===== src/rtl/frame_reader_if.sv =====
// Memory-read and pixel-stream signals of frame_reader, bundled for port use.
// master = the frame reader; slave = image memory plus downstream consumer.
interface frame_reader_if #(
   parameter int unsigned ColorBits = 3
);
   logic                 start;
   logic [8:0]           XRead;
   logic [7:0]           YRead;
   logic [ColorBits-1:0] ReadValue;
   logic [ColorBits-1:0] pixel_data;
   logic                 pixel_valid;
   logic                 pixel_ready;
   logic                 pixel_last;
   logic                 busy;
   logic                 done;

   modport master (
      input  start, ReadValue, pixel_ready,
      output XRead, YRead, pixel_data, pixel_valid, pixel_last, busy, done
   );

   modport slave (
      output start, ReadValue, pixel_ready,
      input  XRead, YRead, pixel_data, pixel_valid, pixel_last, busy, done
   );
endinterface


===== src/rtl/frame_reader.sv =====
// Streams one Width x Height frame in raster order from a 1-cycle-latency image memory
// through a 2-entry output FIFO with valid/ready backpressure.
module frame_reader #(
   parameter int unsigned Width     = 5,
   parameter int unsigned Height    = 10,
   parameter int unsigned ColorBits = 3
) (
   input logic            clk,
   input logic            rst_n,
   frame_reader_if.master bus
);

   localparam logic [8:0] XMax = 9'(Width - 1);
   localparam logic [7:0] YMax = 8'(Height - 1);

   typedef enum logic [1:0] {StIdle, StStream, StDrain} state_e;

   state_e state_q, state_d;

   logic [8:0]                x_q, x_d;
   logic [7:0]                y_q, y_d;
   logic                      inflight_q, inflight_d;
   logic                      inflight_last_q, inflight_last_d;
   logic [1:0][ColorBits-1:0] fifo_data_q, fifo_data_d;
   logic [1:0]                fifo_last_q, fifo_last_d;
   logic                      rd_ptr_q, rd_ptr_d;
   logic                      wr_ptr_q, wr_ptr_d;
   logic [1:0]                cnt_q, cnt_d;
   logic                      done_q, done_d;

   logic       issue;
   logic       push;
   logic       pop;
   logic       last_addr;
   logic       head_valid;
   logic       head_last;
   logic [2:0] occ;

   assign head_valid = (cnt_q != 2'd0);
   assign head_last  = fifo_last_q[rd_ptr_q];
   assign pop        = head_valid & bus.pixel_ready;
   assign push       = inflight_q;
   assign last_addr  = (x_q == XMax) && (y_q == YMax);
   // Buffered plus in-flight pixels, net of this cycle's pop; a new read must still fit.
   assign occ        = {1'b0, cnt_q} + {2'b00, inflight_q} - {2'b00, pop};

   // State register
   always_ff @(posedge clk or negedge rst_n) begin
      if (!rst_n) begin
         state_q <= StIdle;
      end else begin
         state_q <= state_d;
      end
   end

   // Next-state logic
   always_comb begin
      state_d = state_q;
      unique case (state_q)
         StIdle:   if (bus.start) state_d = StStream;
         StStream: if (issue && last_addr) state_d = StDrain;
         StDrain:  if (pop && head_last) state_d = StIdle;
         default:  state_d = StIdle;
      endcase
   end

   // FSM outputs
   always_comb begin
      bus.busy = (state_q != StIdle);
      issue    = (state_q == StStream) && (occ < 3'd2);
   end

   // Address counters, in-flight tracking and FIFO next state
   always_comb begin
      x_d = x_q;
      y_d = y_q;
      if (issue) begin
         if (x_q == XMax) begin
            x_d = '0;
            y_d = (y_q == YMax) ? 8'd0 : y_q + 8'd1;
         end else begin
            x_d = x_q + 9'd1;
         end
      end

      inflight_d      = issue;
      inflight_last_d = issue & last_addr;

      fifo_data_d = fifo_data_q;
      fifo_last_d = fifo_last_q;
      wr_ptr_d    = wr_ptr_q;
      if (push) begin
         fifo_data_d[wr_ptr_q] = bus.ReadValue;
         fifo_last_d[wr_ptr_q] = inflight_last_q;
         wr_ptr_d              = ~wr_ptr_q;
      end
      rd_ptr_d = pop ? ~rd_ptr_q : rd_ptr_q;
      cnt_d    = cnt_q + {1'b0, push} - {1'b0, pop};
      done_d   = pop & head_last;
   end

   always_ff @(posedge clk or negedge rst_n) begin
      if (!rst_n) begin
         x_q             <= '0;
         y_q             <= '0;
         inflight_q      <= 1'b0;
         inflight_last_q <= 1'b0;
         fifo_data_q     <= '0;
         fifo_last_q     <= '0;
         rd_ptr_q        <= 1'b0;
         wr_ptr_q        <= 1'b0;
         cnt_q           <= '0;
         done_q          <= 1'b0;
      end else begin
         x_q             <= x_d;
         y_q             <= y_d;
         inflight_q      <= inflight_d;
         inflight_last_q <= inflight_last_d;
         fifo_data_q     <= fifo_data_d;
         fifo_last_q     <= fifo_last_d;
         rd_ptr_q        <= rd_ptr_d;
         wr_ptr_q        <= wr_ptr_d;
         cnt_q           <= cnt_d;
         done_q          <= done_d;
      end
   end

   assign bus.XRead       = x_q;
   assign bus.YRead       = y_q;
   assign bus.pixel_valid = head_valid;
   assign bus.pixel_data  = head_valid ? fifo_data_q[rd_ptr_q] : '0;
   assign bus.pixel_last  = head_valid & head_last;
   assign bus.done        = done_q;

endmodule


===== src/flat_wrapper.sv =====
// flat-port wrapper written by rule: the top's interface ports become plain ports
module frame_reader_flat 
#(
   parameter int unsigned Width     = 5,
   parameter int unsigned Height    = 10,
   parameter int unsigned ColorBits = 3
)
  (clk, rst_n, bus_start, bus_ReadValue, bus_pixel_ready, bus_XRead, bus_YRead, bus_pixel_data, bus_pixel_valid, bus_pixel_last, bus_busy, bus_done);
  frame_reader_if #(.ColorBits(ColorBits)) bus_i ();
  input logic clk;
  input logic rst_n;
  input wire logic [$bits(bus_i.start)-1:0] bus_start;
  input wire logic [$bits(bus_i.ReadValue)-1:0] bus_ReadValue;
  input wire logic [$bits(bus_i.pixel_ready)-1:0] bus_pixel_ready;
  output wire logic [$bits(bus_i.XRead)-1:0] bus_XRead;
  output wire logic [$bits(bus_i.YRead)-1:0] bus_YRead;
  output wire logic [$bits(bus_i.pixel_data)-1:0] bus_pixel_data;
  output wire logic [$bits(bus_i.pixel_valid)-1:0] bus_pixel_valid;
  output wire logic [$bits(bus_i.pixel_last)-1:0] bus_pixel_last;
  output wire logic [$bits(bus_i.busy)-1:0] bus_busy;
  output wire logic [$bits(bus_i.done)-1:0] bus_done;
  assign bus_i.start = bus_start;
  assign bus_i.ReadValue = bus_ReadValue;
  assign bus_i.pixel_ready = bus_pixel_ready;
  assign bus_XRead = bus_i.XRead;
  assign bus_YRead = bus_i.YRead;
  assign bus_pixel_data = bus_i.pixel_data;
  assign bus_pixel_valid = bus_i.pixel_valid;
  assign bus_pixel_last = bus_i.pixel_last;
  assign bus_busy = bus_i.busy;
  assign bus_done = bus_i.done;
  frame_reader #(.Width(Width), .Height(Height), .ColorBits(ColorBits)) u_core (.clk(clk), .rst_n(rst_n), .bus(bus_i));
endmodule

===== config.mk =====
export PLATFORM = asap7
export DESIGN_NAME = frame_reader_flat
export DESIGN_NICKNAME = d
export VERILOG_FILES = /design/src/rtl/frame_reader_if.sv /design/src/rtl/frame_reader.sv /design/src/flat_wrapper.sv
export SDC_FILE = /design/constraint.sdc
export NUM_CORES = 1
export LEC_CHECK = 0
export BUFFER_PORTS_ARGS = -buffer_cell BUFx2_ASAP7_75t_R
export CAP_MARGIN = 20
export CORE_UTILIZATION = 40
export CORNER = TC
export DETAILED_ROUTE_END_ITERATION = 7
export GPL_TIMING_DRIVEN = 0
export PLACE_DENSITY = 0.67
export SLEW_MARGIN = 10
export SYNTH_ARGS = -nofsm -noshare
export SYNTH_HDL_FRONTEND = slang
export SYNTH_SLANG_ARGS = --single-unit

===== constraint.sdc =====
# times in ps, capacitances in fF
create_clock -name clk -period 330 [get_ports clk]
set_input_delay 33 -clock clk [delete_from_list [all_inputs] [get_ports clk]]
set_output_delay 33 -clock clk [all_outputs]
set_load 1 [all_outputs]

# --- Yosys cells after proc, flatten, opt, wreduce, memory -nomap -nowiden ---
# Cells that the tools add are included.
totals:
  rom_bits: 0
  register_bits: 34
  n_memories: 0
  ramBits: 0
  out_inout_bits: 24
  latch_bits: 0
op_classes:
  shift: 0
  div_mod_pow: 0
  n_eq_ne: 7
  n_mux: 17
  reduce_logical: 10
  magnitude_cmp: 4
  n_mul: 0
  add_sub_neg: 6
  bitwise: 6
ops:
  columns: ["operator", "count"]
  rows:
  - ["3-bit 2-to-1 mux", 4]
  - ["9-bit by 1-bit adder with 9-bit output (second input constant)", 1]
  - ["9-bit by 3-bit == test with 1-bit output (second input constant)", 1]
  - ["9-bit 2-to-1 mux", 1]
  - ["8-bit by 1-bit adder with 8-bit output (second input constant)", 1]
  - ["8-bit by 4-bit == test with 1-bit output (second input constant)", 1]
  - ["8-bit 2-to-1 mux", 1]
  - ["6-bit bitwise mux", 1]
  - ["2-bit 2-to-1 mux", 3]
  - ["2-bit case mux with 3 select lines", 1]
  - ["1-bit logical AND", 5]
  - ["1-bit AND", 4]
  - ["1-bit by 2-bit less-than comparator with 1-bit output (second input constant)", 2]
  - ["2-bit by 1-bit != test with 1-bit output (second input constant)", 2]
  - ["2-bit nonzero test", 2]
  - ["2-bit by 1-bit adder with 3-bit output", 1]
  - ["3-bit demux with 1-bit select", 1]
  - ["3-bit by 2-bit less-than comparator with 1-bit output (second input constant)", 1]
  - ["1-bit 2-to-1 mux", 3]
  - ["3-bit AND reduction", 1]
  - ["3-bit by 1-bit subtractor with 3-bit output", 1]
  - ["2-bit by 1-bit adder with 2-bit output", 1]
  - ["2-bit bitwise mux", 1]
  - ["2-bit by 1-bit == test with 1-bit output (second input constant)", 1]
  - ["other kinds (8)", 9]

# --- Longest topological paths before layout ---
# Gate-level depths: netlist (run 1).
logic_depth:
  ltp_word: 8
  mapped_depth: 7
  ltp_nobuf: 6

# --- Least setup slack after synthesis (run 1) ---
# No wires, ideal clock.
synth_timing:
  kind: "register to register"
  startpoint: "register u_core.x_q[3], in the netlist u_core.bus.XRead[3]"
  endpoint: "register u_core.y_q[7], in the netlist u_core.bus.YRead[7]"
  n_path_buf: 1
  setup_time_ps: 25.2
  path_stages_with_launch: 7
  arrival_ps: 268.8
  slack_ps: 36.0
  cell_sequence: "DFFASRHQNx1 > NAND2x1 > OR5x1 > OR4x1 > BUFx6f > OR5x1 > XNOR2x1"
synth_between:
  elab_chain_len: 2
synth_rtl:
  columns: ["item", "line_no", "source"]
  rows:
  - ["start: declaration", "frame_reader.sv:20", "logic [8:0] x_q, x_d;"]
  - ["start signal: assignment", "frame_reader.sv:104", "x_q <= '0;"]
  - ["start signal: assignment", "frame_reader.sv:115", "x_q <= x_d;"]
  - ["9-bit by 3-bit == test with 1-bit output", "frame_reader.sv:78", "if (x_q == XMax) begin"]
  - ["2-bit AND reduction (no line)", null, null]
  - ["end signal: assignment", "frame_reader.sv:116", "y_q <= y_d;"]
  - ["end: declaration", "frame_reader.sv:21", "logic [7:0] y_q, y_d;"]
# Every way passes these cells.
# A chain may end at the register's enable or synchronous reset.

# --- Worst setup path after layout (run 1) ---
# Ends and elaborated chain as after synthesis.

==> flow_summary.yaml, run 1 <==
critical_path:
  crit_path_start_kind: "flop"
  cp_endpoint_kind: "flop"
  r2r_end: "u_core.bus.YRead[7]$_DFFE_PN0P_"
  timing.critical_path.required_ps: 364
  crit_path_start: "u_core.bus.XRead[3]$_DFFE_PN0P_"
  crit-reg2reg-launch: "u_core.bus.XRead[3]$_DFFE_PN0P_"
  ff2ff_path_depth: 6
  r2r_slack_ps: 21
  endpoint: "u_core.bus.YRead[7]$_DFFE_PN0P_"
  critical_path_peak_fanout: 10
  crit_type: "reg2reg"
  critPathArrivalTime_ps: 343
route:
  detailedRoute.firstIterationViolations: 38
  detail_route_antenna_nets: 0
  via_count: 1623
  firstDrtPassIters: 2
  finalWirelength_um: 392
  drc_violations_left: 0
  routed_wire_length_per_instance_um: 1.30
  via_per_inst: 5.39
timing:
  finalHoldWorstSlack_ps: 0.846
  max_clock_freq_mhz: 3240
  hold_viol: 0
  setup_total_negative_slack_ps: 0
  setup_viol: 0
  fin_crit_ps: 309
  timing.slew.headroom: 0.512
  setup_repair_after_global_routing_missed_its_margin: "no"
  worst_slew_pin_slew_ps: 156
  timing.final.max_slew_violations: 0
  post-route-period-util: 0.936
  clock_skew_ps: 4.07
  final_critical_path_setup_slack_ps: 21.0
hold_path:
  worst_hold_path_type: "in2async"
clock_network:
  postCtsSetupBuffers: 0
  htree_levels: 2
  cts_tree: "done"
  clk-insertion-delay-late_ps: 52
  clock_sink_count: 34
  cts_root_buf: "BUFx2_ASAP7_75t_R"
  clk_transition_reported_paths_ps: 31
  numCtsBuffers: 5
  clockBufferDepth: 2
finish:
  area_growth_syn_to_layout_pct: 24.8
  finish.utilization: 0.510
  antenna_cells: 0
  finalInstanceArea_um2: 31.7
  layout-drive-gt1-share: 0.366
  nets: 249
die:
  die_area_um2: 99.3
  number_of_i_o_pins: 31
  fp.coreArea_um2: 62.2
  fp-row-count: 29
  fp.dieW_um: 9.97
  die_y_um: 9.97
  initial_standard_cell_utilization_of_the_core: 0.408
synth:
  synth.ff_latch_count: 34
  ys_warn_count: 1
  ys_seq_area_frac: 0.508
  yosys.area.top_type_share: 0.508
  syn-cell-area_um2: 25.4
  yosys.cell_types.count: 27
  ys_top_cells_by_area: "DFFASRHQNx1_ASAP7_75t_R 51%, XNOR2x2_ASAP7_75t_R 5.7%, NAND2x1_ASAP7_75t_R 5.5%"
  synthCells: 170
  post-synth-top-area-cell: "DFFASRHQNx1_ASAP7_75t_R"
  post_synth.cell_area_avg_um2: 0.149
place:
  place_area_um2: 30.6
  pre_cts_ws_ps: 22.2
  port_buffers: 29
  routabilityCongestion: 0.525
  dp.final_hpwl_um: 284
grt:
  global_route_wire_length_before_repair_um: 659
  grt_pass1_vias: 1528
  grt_overflow: 0
  grtUsageTotal: 0.0518
  grt_max_degree: 35
power_and_ir_drop:
  ir_drop_mv: 3.37
  switching_share: 0.353
  power.internal_uw: 344
  sequential_share_of_power: 0.380
  power_frac_comb: 0.468
  share_clk_of_total_power: 0.152
  leakage_nw: 21.8
  switching_power_of_the_nets_uw: 187
  power.density_cell_area_mw_per_mm2: 16800
status:
  outcome: "finished clean"
job:
  timing.max_cap.violations: 0
[worst min path at each step]
stage / end / slack [ps] / cells after the start
detailed placement: u_core.fifo_data_q[1]$_DFFE_PN0P_ / 60 / 2
CTS: u_core.fifo_data_q[0]$_DFFE_PN0P_ / 4 / 1
global placement: u_core.fifo_data_q[2]$_DFFE_PN0P_ / 60 / 2
floorplan: u_core.bus.XRead[0]$_DFFE_PN0P_ / 12 / 0
global route: u_core.fifo_data_q[0]$_DFFE_PN0P_ / 4 / 1
finish: u_core.bus.XRead[8]$_DFFE_PN0P_ / 0.8 / 1
[worst max-delay path: stages (launching register included)]
cell and delay (ps):
DFFASRHQNx1_ASAP7_75t_R 81, NAND2x1_ASAP7_75t_R 14, OR5x1_ASAP7_75t_R 59, OR4x1_ASAP7_75t_R 44
BUFx6f_ASAP7_75t_R 24, OR5x1_ASAP7_75t_R 53, XNOR2x1_ASAP7_75t_R 14
[metrics by stage]
stage               std cells  power, mW
floorplan                 203      0.401
global placement          290      0.452
detailed placement        290      0.454
CTS                       301      0.535
global route              301      0.553
finish                    301      0.531
[cells in the mapped netlist, drive strengths merged]
cell type,n
TIEHI,1
OR4,7
AOI21,2
NOR2,4
OR5,4
OAI21,5
XNOR2,12
NAND2,16
DFFASRHQN,34
BUF,7
OA21,9
OR3,12
OA211,6
AND2,8
AND3,1
AOI221,1
INV,31
XOR2,1
AO21,6
OR2,3
[per-layer routing]
layer	routed length (um)	GRT usage	share of wire
M7	0	0	0
M6	0	0	0
M5	18	0.0210	0.046
M4	31	0.0226	0.079
M3	184	0.0963	0.47
M2	157	0.115	0.40
[registers in the layout (all words and copies together) (netlist names), 2 cells and up]
| signal | count |
|---|---|
| u_core.state_q | 2 |
| u_core.fifo_last_q | 2 |
| u_core.cnt_q | 2 |
| u_core.fifo_data_q | 6 |
| u_core.bus.YRead | 8 |
| u_core.bus.XRead | 9 |
[placed cells by master (no fill, tap or decap), drive strengths merged]
master and count:
BUF 47, DFFASRHQN 34, TIEHI 34, INV 31, NAND2 16, OR3 12, XNOR2 12, OA21 9
AND2 8, OR4 7, OA211 6, AO21 6, OAI21 5, OR5 4, NOR2 4, OR2 3
AOI21 2, AND3 1, XOR2 1, AOI221 1
[cell type report]
| type | instances | area (um^2) |
|---|---|---|
| Buffer | 7 | 0.656 |
| Clock buffer | 8 | 0.816 |
| Fill cell | 383 | 30.5 |
| Inverter | 31 | 1.44 |
| Multi-Input combinational cell | 97 | 10.4 |
| Sequential cell | 34 | 12.9 |
| Tap cell | 58 | 1.69 |
| Tie cell | 34 | 1.49 |
| Timing Repair Buffer | 32 | 2.33 |
[power by group through the flow]
| stage | Clock, mW | Combinational [mW] | Sequential (mW) |
|---|---|---|---|
| after CTS | 0.0822 | 0.251 | 0.202 |
| after global placement | 0 | 0.247 | 0.205 |
| after detailed placement | 0 | 0.249 | 0.205 |
| after floorplan | 0 | 0.200 | 0.201 |
| after global routing | 0.0851 | 0.263 | 0.204 |
| final | 0.0807 | 0.249 | 0.202 |
[timing repair]
action	CTS	global route
endpoints found under the hold margin	6	0
resized for setup	0	0
hold buffers	3	0
[logic make-up (layout without fill, tap and decap cells)]
logic type / count (synthesis) / in the layout / synth area share
buf+inv: 38 / 78 / 0.0827
compound gates: 29 / 29 / 0.125
simple gates: 55 / 55 / 0.199
flops: 34 / 34 / 0.508
xor+xnor: 13 / 13 / 0.0839
other cells: 1 / 34 / 0.00172
Power figures use the tool's default switching activity.
==> run 2, diff against run 1 <==
- ABC_AREA: default -> 1
- ABC_CLOCK_PERIOD_IN_PS: default -> 330
- CORE_UTILIZATION: 40 -> 30
- PLACE_DENSITY: 0.67 -> 0.55
==> run 2 against run 1 <==
Compared with the run above:
- the run now ends with hold timing unresolved
- clock skew is 0.98 ps higher
- worst hold slack worse by 5.5 ps
- total power is 24% higher
- synthesized cell count is 24% higher
- sequential share of layout area is 6.6 points lower
- maximum frequency is 1.9% lower
- non-clock buffer count is 4 higher
- largest cell class is now multi-input combinational cells
- count of clock-buffer cells in the layout is 1 lower
- design area is 19% higher
- sequential power is 7% lower
- critical path depth is 2 higher
==> flow_summary.yaml, run 2 <==
route:
  detailedRoute.firstIterationViolations: 21
  firstDrtPassIters: 2
  drc_violations_left: 0
  detail_route_antenna_nets: 0
  via_per_inst: 5.52
  routed_wire_length_per_instance_um: 1.47
  finalWirelength_um: 535
  via_count: 2005
finish:
  stdcell_count: 363
  nets: 295
  mostFrequentLayoutCells: "42 x BUFx2_ASAP7_75t_R, 34 x DFFASRHQNx1_ASAP7_75t_R, 34 x TIEHIx1_ASAP7_75t_R"
  mostFrequentLayoutCell: "BUFx2_ASAP7_75t_R"
  antenna_cells: 0
  area_growth_syn_to_layout_pct: 23.3
  layout-drive-gt1-share: 0.301
  number_of_filler_instances_in_the_final_layout: 540
  flip_flop_count_of_the_largest_register_all_copies_and_words_added: 9
critical_path:
  crit_family: "flip-flops"
  crit_path_start: "u_core.inflight_q$_DFF_PN0_"
  crit_type: "reg2reg"
  timing.critical_path.slowest_cell_delay_ps: 84
  cp_endpoint_kind: "flop"
  critPathArrivalTime_ps: 350
  crit-reg2reg-launch: "u_core.inflight_q$_DFF_PN0_"
  slowest_stage: "DFFASRHQNx1_ASAP7_75t_R"
  timing.critical_path.required_ps: 365
  path_buf_inv: 2
  crit_path_start_kind: "flop"
  critical_path_peak_fanout: 10
  path_common_cell: "OAI21x1_ASAP7_75t_R"
  crit_path_cell_trace: "INVx2, AOI211x1, OAI21x1, XNOR2x2, NAND2x2, BUFx3, NAND2x1, OAI21x1"
power_and_ir_drop:
  ir_drop_mv: 4.53
  power_frac_comb: 0.587
  switching_share: 0.455
  power.internal_uw: 359
  leakage_nw: 25.8
  power.density_cell_area_mw_per_mm2: 17400
  share_clk_of_total_power: 0.129
  sequential_share_of_power: 0.284
  switching_power_of_the_nets_uw: 300
die:
  initial_standard_cell_utilization_of_the_core: 0.306
  fp.dieW_um: 12.1
  fp.coreArea_um2: 100
  fp-row-count: 37
  die_y_um: 12.1
  die_area_um2: 147
  number_of_i_o_pins: 31
synth:
  async_reset_ff_frac: 1.00
  yosys.cell_types.count: 26
  synthFlopType: "DFFASRHQNx1_ASAP7_75t_R"
  synth.ff_latch_count: 34
  ys_seq_area_frac: 0.420
  yosys.area.top_type_share: 0.420
  synth.top_cells.by_count: "34 x DFFASRHQNx1_ASAP7_75t_R, 33 x NAND2x1_ASAP7_75t_R, 27 x INVx1_ASAP7_75t_R"
  post_synth.cell_area_avg_um2: 0.145
  syn-cell-area_um2: 30.7
  synthCells: 211
  post-synth-top-area-cell: "DFFASRHQNx1_ASAP7_75t_R"
  synth.most_common_cell: "DFFASRHQNx1_ASAP7_75t_R"
  ys_warn_count: 1
  ys_top_cells_by_area: "DFFASRHQNx1_ASAP7_75t_R 42%, NAND2x1_ASAP7_75t_R 9.4%, XOR2x2_ASAP7_75t_R 8.4%"
grt:
  grtUsageTotal: 0.0465
  grt_max_degree: 35
  grt_overflow: 0
  grt_pass1_vias: 1912
  global_route_wire_length_before_repair_um: 878
place:
  routabilityCongestion: 0.507
  dp.final_hpwl_um: 386
  placed_cells_incl_taps: 348
  port_buffers: 30
timing:
  post-route-period-util: 0.954
  fin_crit_ps: 315
  timing.final.max_slew_violations: 0
  finalHoldWorstSlack_ps: -4.61
  hold_viol: 3
  clock_skew_ps: 5.05
  setup_viol: 0
  timing.slew.headroom: 0.493
  worst_slew_pin_slew_ps: 162
  setup_total_negative_slack_ps: 0
  max_clock_freq_mhz: 3180
  setup_repair_after_global_routing_missed_its_margin: "no"
clock_network:
  clockBufferDepth: 2
  cts_root_buf: "BUFx2_ASAP7_75t_R"
  clock_sink_count: 34
  htree_levels: 2
  clk-insertion-delay-late_ps: 54
  cts.repair.resized: 0
  numCtsBuffers: 5
  clk_transition_reported_paths_ps: 35
  cts_tree: "done"
hold_path:
  worst_hold_path_type: "in2async"
job:
  timing.max_cap.violations: 0
status:
  outcome: "finished, violations left"
  failing_checks: "hold timing"
==> run 2: cell types whose count changed in the layout (fill, tap and decap cells not counted), moves of 11 or more <==
cell	change
OR3x1_ASAP7_75t_R	-11
NAND3x1_ASAP7_75t_R	+11
OAI21x1_ASAP7_75t_R	+14
NAND2x1_ASAP7_75t_R	+17
XOR2x2_ASAP7_75t_R	+15
NOR2x1_ASAP7_75t_R	+14
==> run 2: routing by layer <==
| layer | wire length, um | global-route usage |
|---|---|---|
| M2 | 222 | 0.102 |
| M3 | 266 | 0.0936 |
| M4 | 34 | 0.0189 |
| M5 | 11 | 0.0123 |
| M6 | 0 | 0 |
| M7 | 0 | 0 |
==> run 2: power groups by stage <==
stage,clock (mW),combinational [mW],sequential (mW)
after floorplan,0,0.322,0.187
after global placement,0,0.383,0.192
after detailed placement,0,0.385,0.191
after CTS,0.0857,0.386,0.188
after global routing,0.0895,0.409,0.191
final,0.0848,0.387,0.188
==> run 2: area by class of cell <==
class | count | area [um^2] | share of cell area
Multi-Input combinational cell | 140 | 15.7 | 0.414
Timing Repair Buffer | 37 | 2.73 | 0.0721
Inverter | 30 | 1.36 | 0.0359
Clock buffer | 7 | 0.744 | 0.0197
Clock inverter | 1 | 0.0875 | 0.00231
Sequential cell | 34 | 12.9 | 0.341
Buffer | 6 | 0.700 | 0.0185
Tie cell | 34 | 1.49 | 0.0393
Tap cell | 74 | 2.16 | 0.0571
==> run 2: kinds of logic (layout without fill, tap and decap cells) <==
kind of cell / count (synthesis) / in the layout / synth area share
flops: 34 / 34 / 0.420
compound gates: 36 / 36 / 0.133
xor+xnor: 19 / 19 / 0.0994
simple gates: 85 / 85 / 0.279
buf+inv: 36 / 81 / 0.0670
other cells: 1 / 34 / 0.00143
==> run 2: repair_timing <==
action / 4_1_cts / 5_1_grt
setup buffers: 0 / 2
hold buffers: 4 / 1
setup endpoints to repair: 0 / 4
endpoints found under the hold margin: 4 / 1
==> run 2: path summary, 6_finish.rpt <==
kind | endpoint | slack [ps] | depth (start not counted)
hold reg to reg | u_core.fifo_last_q[0]$_DFFE_PN0P_ | 57 | 1
min in group clk | u_core.fifo_data_q[1]$_DFFE_PN0P_ | 13 | 3
setup / recovery | u_core.bus.XRead[6]$_DFFE_PN0P_ | 15 | 8
setup reg to reg | u_core.bus.XRead[6]$_DFFE_PN0P_ | 15 | 8
max in group asynchronous | u_core.bus.YRead[4]$_DFFE_PN0P_ | 292 | 1
hold / removal | u_core.bus.XRead[4]$_DFFE_PN0P_ | -5 | 1
==> run 2: through the flow <==
| stage | setup slack, ps | power, mW | util | cell area [um^2] | hold slack, ps |
|---|---|---|---|---|---|
| floorplan | 30.4 | 0.510 | - | 32.1 | 11.8 |
| CTS | 10.4 | 0.660 | 0.374 | 37.6 | 0.954 |
| global route | 2.59 | 0.689 | 0.377 | 37.8 | 3.49 |
| finish | 15.1 | 0.660 | 0.377 | 37.8 | -4.61 |
| global placement | 10.5 | 0.575 | 0.363 | 36.5 | 59.2 |
| detailed placement | 9.58 | 0.577 | 0.363 | 36.5 | 59.5 |
